### config.mk
export PLATFORM = ihp-sg13g2
export DESIGN_NAME = uart_rx_oversampled
export DESIGN_NICKNAME = d
export VERILOG_FILES = /design/src/rtl/uart_rx_oversampled_pkg.sv /design/src/rtl/uart_rx_oversampled_baud_tick_gen.sv /design/src/rtl/uart_rx_oversampled.sv
export SDC_FILE = /design/constraint.sdc
export NUM_CORES = 1
export LEC_CHECK = 0
export ABC_CLOCK_PERIOD_IN_PS = 3200
export BUFFER_PORTS_ARGS = -buffer_cell sg13g2_buf_2
export CAP_MARGIN = 20
export CORE_ASPECT_RATIO = 0.7
export CORE_MARGIN = 25
export CORE_UTILIZATION = 60
export CTS_BUF_LIST = sg13g2_buf_8
export CTS_CLUSTER_DIAMETER = 30
export CTS_CLUSTER_SIZE = 7
export DETAILED_ROUTE_END_ITERATION = 7
export PLACE_DENSITY = 0.9
export REMOVE_ABC_BUFFERS = 1
export SYNTH_ARGS = -nofsm -noshare
export SYNTH_HDL_FRONTEND = slang
export SYNTH_HIERARCHICAL = 1
export SYNTH_SLANG_ARGS = --single-unit
### constraint.sdc
create_clock -name clk -period 3.2 [get_ports clk]
set_input_delay 0.64 -clock clk [delete_from_list [all_inputs] [get_ports clk]]
set_output_delay 0.64 -clock clk [all_outputs]
set_load 0.005 [all_outputs]
### src/rtl/uart_rx_oversampled_pkg.sv
// Shared UART definitions: receiver state encoding, baud divider helper, frame width.
`timescale 1ns/1ps
package uart_pkg;

  localparam int unsigned UART_DATA_BITS = 8;

  typedef enum logic [2:0] {
    IDLE      = 3'd0,
    START     = 3'd1,
    DATA      = 3'd2,
    STOP      = 3'd3,
    WAIT_IDLE = 3'd4
  } rx_state_t;

  // Clocks per oversample tick, rounded to nearest.
  function automatic int unsigned calc_div(input int unsigned clk_hz,
                                           input int unsigned baud,
                                           input int unsigned os);
    int unsigned den;
    den = baud * os;
    return (clk_hz + den / 2) / den;
  endfunction

endpackage

### src/rtl/uart_rx_oversampled_baud_tick_gen.sv
// Free-running oversample tick divider; clear restarts the phase at zero.
`timescale 1ns/1ps
module baud_tick_gen #(
  parameter int unsigned DIV = 27
) (
  input  logic clk,
  input  logic rst_n,
  input  logic clear,
  output logic tick
);

  localparam int unsigned CW = (DIV > 1) ? $clog2(DIV) : 1;
  localparam logic [CW-1:0] LAST = CW'(DIV - 1);

  logic [CW-1:0] cnt;

  always_ff @(posedge clk or negedge rst_n) begin
    if (!rst_n) begin
      cnt <= '0;
    end else if (clear || cnt == LAST) begin
      cnt <= '0;
    end else begin
      cnt <= cnt + 1'b1;
    end
  end

  assign tick = !clear && (cnt == LAST);

endmodule

### src/rtl/uart_rx_oversampled.sv
// 8N1 UART receiver: 2-FF synchroniser, oversampled 3-sample majority vote,
// false-start rejection and framing-error detection with break lockout.
`timescale 1ns/1ps
module uart_rx_oversampled
  import uart_pkg::*;
#(
  parameter int unsigned CLK_HZ     = 50_000_000,
  parameter int unsigned BAUD       = 115200,
  parameter int unsigned OVERSAMPLE = 16
) (
  input  logic                      clk,
  input  logic                      rst_n,
  input  logic                      rx,
  output logic                      rxReady,
  output logic [UART_DATA_BITS-1:0] rxData,
  output logic                      rxFramingError,
  output logic                      rxBusy
);

  localparam int unsigned DIV = calc_div(CLK_HZ, BAUD, OVERSAMPLE);
  localparam int unsigned SW  = $clog2(OVERSAMPLE);
  localparam int unsigned IW  = $clog2(UART_DATA_BITS);

  localparam logic [SW-1:0] S_V0   = SW'(OVERSAMPLE / 2 - 1);
  localparam logic [SW-1:0] S_V1   = SW'(OVERSAMPLE / 2);
  localparam logic [SW-1:0] S_DEC  = SW'(OVERSAMPLE / 2 + 1);
  localparam logic [SW-1:0] S_LAST = SW'(OVERSAMPLE - 1);
  localparam logic [IW-1:0] I_LAST = IW'(UART_DATA_BITS - 1);

  logic                      rx_meta;
  logic                      rxs;
  rx_state_t                 state;
  logic [SW-1:0]             s;
  logic [IW-1:0]             bit_idx;
  logic [UART_DATA_BITS-1:0] shift;
  logic                      v0;
  logic                      v1;
  logic                      tick;
  logic                      clear;
  logic                      vote;
  logic                      at_dec;
  logic                      at_wrap;

  always_ff @(posedge clk or negedge rst_n) begin
    if (!rst_n) begin
      rx_meta <= 1'b1;
      rxs     <= 1'b1;
    end else begin
      rx_meta <= rx;
      rxs     <= rx_meta;
    end
  end

  // Bit phase is re-anchored to the detected start edge.
  assign clear = (state == IDLE) && !rxs;

  baud_tick_gen #(.DIV(DIV)) u_tick (
    .clk   (clk),
    .rst_n (rst_n),
    .clear (clear),
    .tick  (tick)
  );

  assign vote    = (v0 & v1) | (v0 & rxs) | (v1 & rxs);
  assign at_dec  = tick && (s == S_DEC);
  assign at_wrap = tick && (s == S_LAST);

  always_comb begin
    rxBusy = (state == START) || (state == DATA) || (state == STOP);
  end

  always_ff @(posedge clk or negedge rst_n) begin
    if (!rst_n) begin
      state          <= IDLE;
      s              <= '0;
      bit_idx        <= '0;
      shift          <= '0;
      v0             <= 1'b1;
      v1             <= 1'b1;
      rxReady        <= 1'b0;
      rxFramingError <= 1'b0;
      rxData         <= '0;
    end else begin
      rxReady        <= 1'b0;
      rxFramingError <= 1'b0;

      if (tick && state != IDLE) begin
        if (s == S_V0) v0 <= rxs;
        if (s == S_V1) v1 <= rxs;
      end

      unique case (state)
        IDLE: begin
          if (!rxs) begin
            state <= START;
            s     <= '0;
          end
        end
        START: begin
          if (tick) s <= (s == S_LAST) ? '0 : s + 1'b1;
          if (at_dec && vote) begin
            state <= IDLE;
          end else if (at_wrap) begin
            state   <= DATA;
            bit_idx <= '0;
          end
        end
        DATA: begin
          if (tick) s <= (s == S_LAST) ? '0 : s + 1'b1;
          if (at_dec) shift <= {vote, shift[UART_DATA_BITS-1:1]};
          if (at_wrap) begin
            if (bit_idx == I_LAST) state <= STOP;
            else                   bit_idx <= bit_idx + 1'b1;
          end
        end
        STOP: begin
          if (tick) s <= (s == S_LAST) ? '0 : s + 1'b1;
          // Leave at the stop-bit centre so a fast sender's next start edge is not missed.
          if (at_dec) begin
            if (vote) begin
              rxData  <= shift;
              rxReady <= 1'b1;
              state   <= IDLE;
            end else begin
              rxFramingError <= 1'b1;
              state          <= WAIT_IDLE;
              s              <= '0;
            end
          end
        end
        WAIT_IDLE: begin
          if (!rxs) begin
            s <= '0;
          end else if (tick) begin
            if (s == S_LAST) state <= IDLE;
            else             s <= s + 1'b1;
          end
        end
        default: state <= IDLE;
      endcase
    end
  end

endmodule

## Yosys cells after proc, flatten, opt, wreduce, memory -nomap -nowiden

Index checks and enable logic that the tools add are counted.
Widths: inputs -> output; s select.

- Register bits after elaboration: 37
- Latch bits: 0
- Memory bits (writable): 0
- ROM bits: 0
- Output and inout port bits: 11
- Logic and storage cells: 98
- Memories: 0

- Add/sub/neg operators: 3
- $mul: 0
- Divide/modulo/power cells: 0
- Magnitude comparators: 0
- Equality and inequality tests: 23
- Shifts and indexed selects: 0
- Multiplexer cells: 32
- Bitwise gates (word level): 5
- Reductions and logical operators: 23

Operators with widths:

| kind | number |
|---|---|
| $mux 3 | 14 |
| $mux 4 | 8 |
| $ne 2x2->1 const B | 9 |
| $pmux 4 s4 | 1 |
| $pmux 3 s5 | 1 |
| $eq 4x4->1 const B | 3 |
| $reduce_and 8->1 | 1 |
| $eq 3x2->1 const B | 2 |
| $eq 3x3->1 const B | 2 |
| $logic_and 1x1->1 | 6 |
| $mux 1 | 6 |
| $ne 3x3->1 const B | 2 |
| $pmux 3 s2 | 1 |
| $reduce_and 2->1 | 3 |
| $add 5x1->5 const B | 1 |
| $eq 5x5->1 const B | 1 |
| $mux 5 | 1 |
| $reduce_and 5->1 | 1 |
| $add 4x1->4 const B | 1 |
| $eq 4x3->1 const B | 1 |
| $reduce_and 4->1 | 1 |
| $reduce_bool 4->1 | 1 |
| $add 3x1->3 const B | 1 |
| $and 1x1->1 | 3 |
| other kinds (11) | 15 |

## Depth between registers and ports, before layout

Gate-level depths: netlist (run 1).

- Depth in word-level cells: 8
- Gate-level depth with buffers: 12

## Hierarchy

Netlist (run 1), hierarchy kept.

Modules (own cells, without submodules):

| module | times used | cells each | area an instance (sq um) | sequential area each (sq um) |
|---|---|---|---|---|
| uart_rx_oversampled | 1 | 156 | 2,899.3 | 1,567.6 |
| baud_tick_gen | 1 | 30 | 518.9 | 244.9 |

## Least setup slack after synthesis (run 1)

OpenSTA, ideal clock, no wires.

- Path kind: reg2reg
- Start: register state[2]
- End: register state[1]
- Setup time: 123 ps
- Data arrival time: 1,534 ps
- Path slack: 1,544 ps
- Stages on the path, launching flop included: 12
- Path through: dfrbpq_1 > buf_4 > nor3_1 > and2_1 > nor2_1 > and4_1 > nand3b_1 > or2_1 > buf_4 > a221oi_1 > and4_1 > a21oi_1

- Cells in the longest elaborated chain, start to end: 8

Ends and longest elaborated chain:

| element | line | source |
|---|---|---|
| start: declaration | uart_rx_oversampled.sv:32 | `rx_state_t state;` |
| start signal: assignment | uart_rx_oversampled.sv:74 | `state <= IDLE;` |
| start signal: assignment | uart_rx_oversampled.sv:95 | `state <= START;` |
| start signal: assignment | uart_rx_oversampled.sv:102 | `state <= IDLE;` |
| $logic_not 3->1 (*) | uart_rx_oversampled.sv:55 | `assign clear = (state == IDLE) && !rxs;` |
| $logic_and 1x1->1 (*) | uart_rx_oversampled.sv:55 |  |
| via clear | uart_rx_oversampled.sv:39 | `logic clear;` |
| $logic_not 1->1 (*) | uart_rx_oversampled_baud_tick_gen.sv:27 | `assign tick = !clear && (cnt == LAST);` |
| $logic_and 1x1->1 (*) | uart_rx_oversampled_baud_tick_gen.sv:27 |  |
| via tick | uart_rx_oversampled.sv:38 | `logic tick;` |
| $logic_and 1x1->1 | uart_rx_oversampled.sv:65 | `assign at_dec = tick && (s == S_DEC);` |
| $logic_and 1x1->1 | uart_rx_oversampled.sv:101 | `if (at_dec && vote) begin` |
| $ne 3x2->1 (no source line) / $mux 3 (equally long branches) | - |  |
| $reduce_and 8->1 (no source line) / $pmux 3 s5 (equally long branches) | - |  |

The timed path passes the listed nets; every way through them passes the cells marked *.
A chain may end at the register's enable or synchronous reset.

## Worst setup path in the final report (run 1)

- Start: register state[0]
- End: register rxData[6]

- Cells in the longest elaborated chain, start to end: 6

Ends and longest elaborated chain:

| element | line | source |
|---|---|---|
| $logic_not 3->1 | uart_rx_oversampled.sv:55 |  |
| $logic_and 1x1->1 | uart_rx_oversampled.sv:55 |  |
| via clear | uart_rx_oversampled.sv:39 |  |
| $logic_not 1->1 | uart_rx_oversampled_baud_tick_gen.sv:27 |  |
| $logic_and 1x1->1 | uart_rx_oversampled_baud_tick_gen.sv:27 |  |
| via tick | uart_rx_oversampled.sv:38 |  |
| $logic_and 1x1->1 | uart_rx_oversampled.sv:65 |  |
| $reduce_and 3->1 (no source line) | - |  |
| end signal: assignment | uart_rx_oversampled.sv:121 | `rxData <= shift;` |
| end: declaration | uart_rx_oversampled.sv:15 | `output logic [UART_DATA_BITS-1:0] rxData,` |

The timed path passes the listed nets, and every way through them passes these cells.

==> results.cfg, run 1 <==
[floorplan]
io_pins = 14
dieArea_mm2 = 0.0159
rows = 16
core_area_mm2 = 0.00543
fp.dieW_um = 140
initial_utilization_pct = 63.0
dieHeight_um = 113
n_tap_cell = 0

[yosys]
synth-xor-area-share_pct = 1.27
syn_area_mm2 = 0.00342
synth_comb_area_leader = simple AND/OR/NAND/NOR gates
synth_compound_area_share_pct = 10.2
muxShareOfSynthArea_pct = 9.55
synth_simple_gate_area_share_pct = 20.8
ys_types = 31
synthCells = 186
ys_seq_area_share_pct = 53.0
syn_avg_cell_area_um2 = 18.4
ys_ff_latch = 37
synthFlopType = dfrbpq_1
yosysWarnings = 4

[timing]
slew_viol_final = 0
period_minus_slack_ps = 2170
slew-limit-headroom_pct = 83.6
finClkSkew_ps = 3.75
timing.fmax_ghz = 0.460
setup_ws_ps = 1030
timing.hold.ws_ps = 207
drv_fanout = 0
fin_crit_sh_pct = 68.0
hold_violations = 0
setup_viol = 0
rsz0062_at_grt = false
fin_tns_setup_ps = 0
tightestPinTransition_ps = 412

[cells_and_area]
syn_to_final_growth_pct = 8.65
mostFrequentLayoutCells = dfrbpq_1, mux2_1, nor2_1, nand2_1, a21oi_1
fin_util_pct = 68.4
regArea_mm2 = 0.00181
finish.instance_area_mm2 = 0.00371
fin_nets = 216
num_antenna_cells = 0
fillerInstances = 236
multi_input_area_mm2 = 0.00143
layout_commonest_cell = dfrbpq_1
drive_gt1_share_pct = 13.1

[clocking]
clockBufferDepth = 2
htree_num_levels = 3
cts_hold_buf = 0
cts_resized = 0
clkSinkCount = 37
cts_root_buffer = buf_8
post-cts-setup-buffers = 0
clkTransAtPathRegs_ps = 30
cts_buffers = 9
clk_latency_ps = 170
cts_tree = built

[critical_path]
worstPathMaxFanout = 8
path_class = reg2reg
cp.required_ps = 3250
cp.arrival_ps = 2220
critPathLaunchType = flop
critical_path.endpoint_type = flop

[pwr]
p_leak_nw = 132
switching_share_pct = 19.8
powerDensity_mw_per_mm2 = 318
clkPwrFrac_pct = 28.4
intPower_mw = 0.948
vdd_drop_max_mv = 1.07
pwr-share-seq_pct = 60.9
power_frac_comb_pct = 10.7
power.switching_mw = 0.234

[detailed_routing]
wl_mm = 6.03
final_antenna_net_count = 0
first_pass_iters = 4
wl_per_cell_um = 28.2
drtIter0Drc = 181
viasPerCell = 7.08
drc = 0
metal4_length_um = 372
route.metal3.wl_mm = 2.50
wl_metal2_mm = 3.15
vias = 1515

[placement]
placed_area_mm2 = 0.00349
port_buffers = 13
dpl.hpwl_mm = 4.17
gp_congestion = 0.494
pre_cts_ws_ps = 1100

[status]
status = finished, final reports clean

[global_routing]
grt_max_degree = 9
grt_pass1_vias = 1509
grtUsageTotal_pct = 5.55
grt-ovfl-total = 0
grt_pass1_wl_mm = 9.83
antenna_found_initial = 0

[run]
max-cap-violations = 0

[hold_path]
hold_class = reg2reg
-- stage by stage --
step / power (mW) / instances
global placement: 0.832 / 202
detailed placement: 0.843 / 202
finish: 1.18 / 214
CTS: 1.18 / 214
floorplan: 0.804 / 178
global route: 1.22 / 214
-- path summary, 6_finish.rpt --
| check | slack (ps) | endpoint | depth (start not counted) | from |
|---|---|---|---|---|
| min in group asynchronous | 640 | bit_idx[0] | 1 | rst_n |
| worst max-delay path | 1030 | rxData[6] | 9 | state[0] |
| worst max register to register | 1030 | rxData[6] | 9 | state[0] |
| worst min register to register | 210 | rxs | 0 | rx_meta |
| worst min-delay path | 210 | rxs | 0 | rx_meta |
| max in group asynchronous | 1780 | rxData[0] | 4 | rst_n |
-- cell families (layout without fill, tap and decap cells) --
family,Yosys count,count (layout)
AND/OR/NAND/NOR,77,77
buffers and inverters,16,44
AO/OA/AOI/OAI,35,35
multiplexers,18,18
flip-flops,37,37
XOR/XNOR,3,3
-- worst max-delay path, cell delays in order, from the launching register on --
cell and delay, ps:
dfrbpq_1 240, nor3_1 110, and2_1 160, nor2_1 110, and4_1 260, nand3b_1 170
or2_1 210, nor4_1 290, buf_1 280, mux2_1 220
-- Yosys cell counts, drive strengths merged (3+ instances only) --
| cell | n | area [um^2] |
|---|---|---|
| nor4 | 5 | 65.3 |
| nor3 | 9 | 81.6 |
| inv | 8 | 43.5 |
| xor2 | 3 | 43.5 |
| and2 | 4 | 36.3 |
| buf | 8 | 131 |
| nand3 | 6 | 54.4 |
| nand2 | 14 | 102 |
| a21oi | 16 | 156 |
| dfrbpq | 37 | 1810 |
| or2 | 3 | 27.2 |
| nor2 | 15 | 112 |
| and4 | 3 | 43.5 |
| o21ai | 13 | 118 |
| mux2 | 18 | 327 |
| nand2b | 10 | 90.7 |
-- power by group through the flow --
stage	clock network [mW]	registers, mW	logic, mW
after floorplan	0	0.717	0.0861
after global placement	0	0.721	0.111
after detailed placement	0	0.724	0.118
after CTS	0.338	0.719	0.124
after global routing	0.356	0.724	0.139
final	0.336	0.720	0.126
-- metal layers --
layer | track usage (%) | part of all wire [%]
Metal2 | 15.1 | 52
Metal3 | 7.63 | 42
Metal4 | 0.540 | 6.2
Metal5 | 0 | 0
-- sequential cells by signal, indices dropped and copies added, names as in the netlist --
| name | flops |
|---|---|
| state | 3 |
| rx_meta | 1 |
| rxReady | 1 |
| rxData | 8 |
| s | 4 |
| v0 | 1 |
| bit_idx | 3 |
| rxFramingError | 1 |
| v1 | 1 |
| u_tick/cnt | 5 |
| rxs | 1 |
| shift | 8 |
-- layout make-up --
cell class,instances,share of cell area [%]
repair buffers,24,5.32
multi-input cells,133,38.5
flip-flops and latches,37,48.8
inverters,8,1.17
clock buffers,9,5.72
clock inverters,3,0.440
Note: power is estimated with default switching activity, not from simulation.
==> run 2, diff against run 1 <==
- ABC_CLOCK_PERIOD_IN_PS: 3200 -> 2250
- clock period: 3.2 -> 2.25 ns (I/O delays scaled with it)
==> run 2 against run 1 <==
  * Hold slack got worse by 4.6 ps
  * Wire length decreased by 7.2%
  * Via count decreased by 1.7%
  * Core utilization increased by 0.33 points
  * Power increased by 42%
  * Critical path depth unchanged
  * Maximum frequency increased by 6.5%
  * Flip-flop and latch count unchanged
  * Clock skew increased by 0.75 ps
  * Cell count increased by 0.47%
  * Die area unchanged
  * Sequential power increased by 43%
==> results.cfg, run 2 (synthesis results as in run 1) <==
[critical_path]
critPathLaunchType = flop
cp.required_ps = 2300
reg2reg_setup_slack_ps = 210
cp.arrival_ps = 2090
path_class = reg2reg
r2r_cells = 9
worstPathMaxFanout = 8
critical_path.endpoint_type = flop
r2r_end = rxData[3]
rr_startpoint = state[0]

[detailed_routing]
vias = 1490
wl_per_cell_um = 26.0
drtIter0Drc = 146
drc = 0
viasPerCell = 6.93
wl_mm = 5.60
first_pass_iters = 4
route.metal3.wl_mm = 2.39
wl_metal2_mm = 2.88
final_antenna_net_count = 0
metal4_length_um = 326

[cells_and_area]
syn_to_final_growth_pct = 9.18
top_regs = rxData (8), shift (8), u_tick/cnt (5)
fin_nets = 217
layout_commonest_cell = dfrbpq_1
num_antenna_cells = 0
mostFrequentLayoutCells = dfrbpq_1, mux2_1, nor2_1, nand2_1, a21oi_1
drive_gt1_share_pct = 13.5
fillerInstances = 238

[pwr]
total_power_mw = 1.68
powerDensity_mw_per_mm2 = 449
vdd_drop_max_mv = 1.87
p_leak_nw = 131

[run]
max-cap-violations = 0

[timing]
setup_viol = 0
slew_viol_final = 0
fin_crit_sh_pct = 90.8
drv_fanout = 0
timing.fmax_ghz = 0.490
slew-limit-headroom_pct = 82.9
hold_violations = 0
rsz0062_at_grt = false
tightestPinTransition_ps = 430
finClkSkew_ps = 4.50
period_minus_slack_ps = 2040
fin_tns_setup_ps = 0

[clocking]
clkSinkCount = 37
clockBufferDepth = 2
clkTransAtPathRegs_ps = 30
clk_latency_ps = 170
cts_buffers = 9
htree_num_levels = 3
cts_root_buffer = buf_8
cts_tree = built
cts_hold_buf = 0

[hold_path]
holdPathStages = 0
holdCritStartpoint = rx_meta
hold_class = reg2reg
whs_endpoint = rxs

[global_routing]
grt_max_degree = 9
grt_pass1_vias = 1509
grt-ovfl-total = 0
grt_pass1_wl_mm = 9.02
antenna_found_initial = 0
grtUsageTotal_pct = 5.15

[floorplan]
fp.dieW_um = 140
dieHeight_um = 113
dieArea_mm2 = 0.0159
rows = 16
io_pins = 14
initial_utilization_pct = 63.0
core_area_mm2 = 0.00543
n_tap_cell = 0

[placement]
gp_congestion = 0.483
port_buffers = 13
dpl.hpwl_mm = 4.21

[status]
status = finished, final reports clean
## run 2: cell types whose count changed in the layout (fill, tap and decap cells not counted), sizes merged
cell	delta
buf	+1
## run 2: worst max path at each step
stage / from / to / slack (ps) / cells past startpoint
3_5_place_dp: state[0] / rxData[6] / 130 / 9
6_report: state[0] / rxData[3] / 210 / 9
5_1_grt: state[0] / rxData[2] / 60 / 9
2_1_floorplan: state[2] / rxData[0] / 170 / 8
4_1_cts: state[0] / rxData[3] / 120 / 9
3_3_place_gp: state[0] / rxData[1] / 330 / 9
## run 2: metrics by stage
| stage | hold slack [ps] | instance area, um^2 | cells | util, % | worst slack (ps) |
|---|---|---|---|---|---|
| finish | 202 | 3730 | 215 | 68.8 | 208 |
| global route | 206 | 3730 | 215 | 68.8 | 61.7 |
| CTS | 203 | 3720 | 215 | 68.5 | 124 |
| detailed placement | 193 | 3490 | 203 | 64.3 | 135 |
| global placement | 187 | 3490 | 203 | 64.3 | 330 |
| floorplan | 184 | 3290 | 178 | - | 170 |
## run 2: layout make-up
class | count | area [um^2] | share of cell area, %
clock buffer | 9 | 212 | 5.69
clock inverter | 3 | 16.3 | 0.438
inverter | 8 | 43.5 | 1.17
multi-input combinational | 133 | 1440 | 38.6
sequential | 37 | 1810 | 48.6
timing repair buffer | 25 | 205 | 5.49
## run 2: critical path, stage by stage, from the launching register on
cell,delay [ps]
dfrbpq_1,240
nor3_1,110
and2_1,150
nor2_1,100
and4_1,260
nand3b_1,200
or2_1,230
nor4_2,190
buf_1,240
mux2_1,200
## run 2: timing repair
action / CTS / global route
setup buffers: 0 / 0
setup endpoints to repair: 0 / 7
gates resized for setup: 0 / 1
## run 2: power breakdown
part	internal [mW]	total (mW)	switching, mW
logic	0.0828	0.173	0.0900
clock network	0.297	0.470	0.173
registers	0.968	1.03	0.0645
total	1.35	1.68	0.328
## run 2: metal layers
layer / GRT usage, % / share of wire (%)
Metal2: 13.5 / 51
Metal4: 0.210 / 5.8
Metal5: 0 / 0
Metal3: 7.68 / 43
==> run 3, diff against run 2 <==
- PLACE_DENSITY: 0.9 -> 0.82
==> run 3 against run 2 <==
  * Sequential power about the same
  * Clock skew down 1.9 ps
  * Maximum frequency up 2.3%
  * Power down 0.84%
  * Cell count unchanged
  * Wire length about the same
  * Worst setup slack better by 45 ps
  * Flip-flop and latch count unchanged
  * Highest routed layer unchanged
==> results.cfg, run 3 (synthesis results as in run 1) <==
[global_routing]
use_metal4_pct = 0.0900
grt_pass1_wl_mm = 9.33
grt_pass1_vias = 1490
antenna_found_initial = 0
grt_max_degree = 9
grt-ovfl-total = 0
grtUsageTotal_pct = 5.31
globalRoutemetal2Util_pct = 13.5
grtUsagemetal3_pct = 8.32
busiest_layer = Metal2

[hold_path]
hold_class = reg2reg
holdPathStages = 0
holdCritStartpoint = rx_meta
whs_endpoint = rxs

[detailed_routing]
viasPerCell = 6.73
wl_per_cell_um = 26.0
wl_mm = 5.60
route.metal3.wl_mm = 2.57
first_pass_iters = 4
wl_metal2_mm = 2.75
drtIter0Drc = 130
metal4_length_um = 270
final_antenna_net_count = 0
vias = 1447
drc = 0

[timing]
rsz0062_at_grt = false
hold_violations = 0
period_minus_slack_ps = 2000
timing.hold.ws_ps = 188
fin_crit_sh_pct = 88.7
timing.fmax_ghz = 0.501
tightestPinTransition_ps = 447
finClkSkew_ps = 2.64
setup_ws_ps = 253
slew_viol_final = 0
drv_fanout = 0
fin_tns_setup_ps = 0
slew-limit-headroom_pct = 82.2
setup_viol = 0

[critical_path]
path_buf_inv = 1
cp_top_family = simple AND/OR/NAND/NOR gates
r2r_end = rxData[0]
reg2reg_setup_slack_ps = 250
rr_startpoint = state[0]
r2r_cells = 9
critical_path.endpoint_type = flop
critPathLaunchType = flop
crit_slowest_cell = and4_1
cp.arrival_ps = 2040
path_cells = nor3_1, and2_1, nor2_1, and4_1, nand3b_1, or2_1, nor4_1, buf_2, mux2_1
worstPathMaxFanout = 8
cp.required_ps = 2290
path_class = reg2reg
cpPeakStageDelay_ps = 260

[floorplan]
n_tap_cell = 0
initial_utilization_pct = 63.0
core_area_mm2 = 0.00543
rows = 16
dieHeight_um = 113
fp.dieW_um = 140
dieArea_mm2 = 0.0159
io_pins = 14

[clocking]
htree_num_levels = 3
clockBufferDepth = 2
cts_tree = built
clkTransAtPathRegs_ps = 30
cts_buffers = 9
clk_latency_ps = 170
clkSinkCount = 37
cts_root_buffer = buf_8

[cells_and_area]
stdcell_count = 215
syn_to_final_growth_pct = 8.92
mostFrequentLayoutCells = dfrbpq_1, mux2_1
fillerInstances = 252
fin_util_pct = 68.6
num_antenna_cells = 0
layout_commonest_cell = dfrbpq_1
drive_gt1_share_pct = 13.5
top_regs = rxData (8), shift (8), u_tick/cnt (5)
fin_nets = 217

[pwr]
power_frac_comb_pct = 9.9
clkPwrFrac_pct = 28.2
p_leak_nw = 129
power.switching_mw = 0.314
pwr-share-seq_pct = 61.9
vdd_drop_max_mv = 5.30
switching_share_pct = 18.9
intPower_mw = 1.35
powerDensity_mw_per_mm2 = 446

[placement]
port_buffers = 13
dpl.hpwl_mm = 4.23
dpl.cell_count = 203
gp_congestion = 0.500
pre_cts_ws_ps = 222

[run]
max-cap-violations = 0

[status]
status = finished, final reports clean
## run 3: cell types whose count changed in the layout (fill, tap and decap cells not counted)
cell,delta
buf_1,-1
nor4_2,-1
buf_2,+1
nor4_1,+1
## run 3: through the flow
step,instance area [um^2],total power [mW]
after floorplan,3290,1.14
after global placement,3490,1.18
after detailed placement,3490,1.20
after CTS,3720,1.67
after global routing,3720,1.73
final,3720,1.66
## run 3: worst max-delay path by stage
stage          startpoint   endpoint  slack, ps  cells past startpoint
3_5_place_dp     state[0]  rxData[2]        220                      9
6_report         state[0]  rxData[0]        250                      9
5_1_grt          state[0]  rxData[0]         60                      9
2_1_floorplan    state[2]  rxData[0]        170                      8
4_1_cts          state[0]  rxData[0]        210                      9
3_3_place_gp     state[0]  rxData[6]        370                      9
## run 3: final cells by class
class / instances / area (um^2) / area share [%]
sequential: 37 / 1810 / 48.7
multi-input combinational: 133 / 1430 / 38.5
clock buffer: 9 / 212 / 5.70
timing repair buffer: 25 / 207 / 5.56
inverter: 8 / 43.5 / 1.17
clock inverter: 3 / 16.3 / 0.439
## run 3: what timing repair did
action,in CTS,in global routing
hold buffers,0,0
endpoints found under the hold margin,0,0
resized for setup,0,1
setup buffers,0,0
setup endpoints to repair,0,5
## run 3: power by group through the flow
stage	registers, mW	logic [mW]	clock network (mW)
2_1_floorplan	1.02	0.122	0
3_3_place_gp	1.03	0.157	0
3_5_place_dp	1.03	0.166	0
4_1_cts	1.03	0.164	0.477
5_1_grt	1.04	0.186	0.504
6_report	1.03	0.165	0.468
## run 3: routing by layer
layer / part of all wire [%] / vias up
Metal1: - / 740
Metal2: 49 / 652
Metal3: 46 / 55
Metal4: 4.8 / 0
Metal5: 0 / -
## run 3: worst register-to-register path: stages (launching register included)
cell and delay, ps:
dfrbpq_1 230, nor3_1 100, and2_1 150, nor2_1 100, and4_1 260, nand3b_1 170, or2_1 200, nor4_1 230
buf_2 220, mux2_1 200
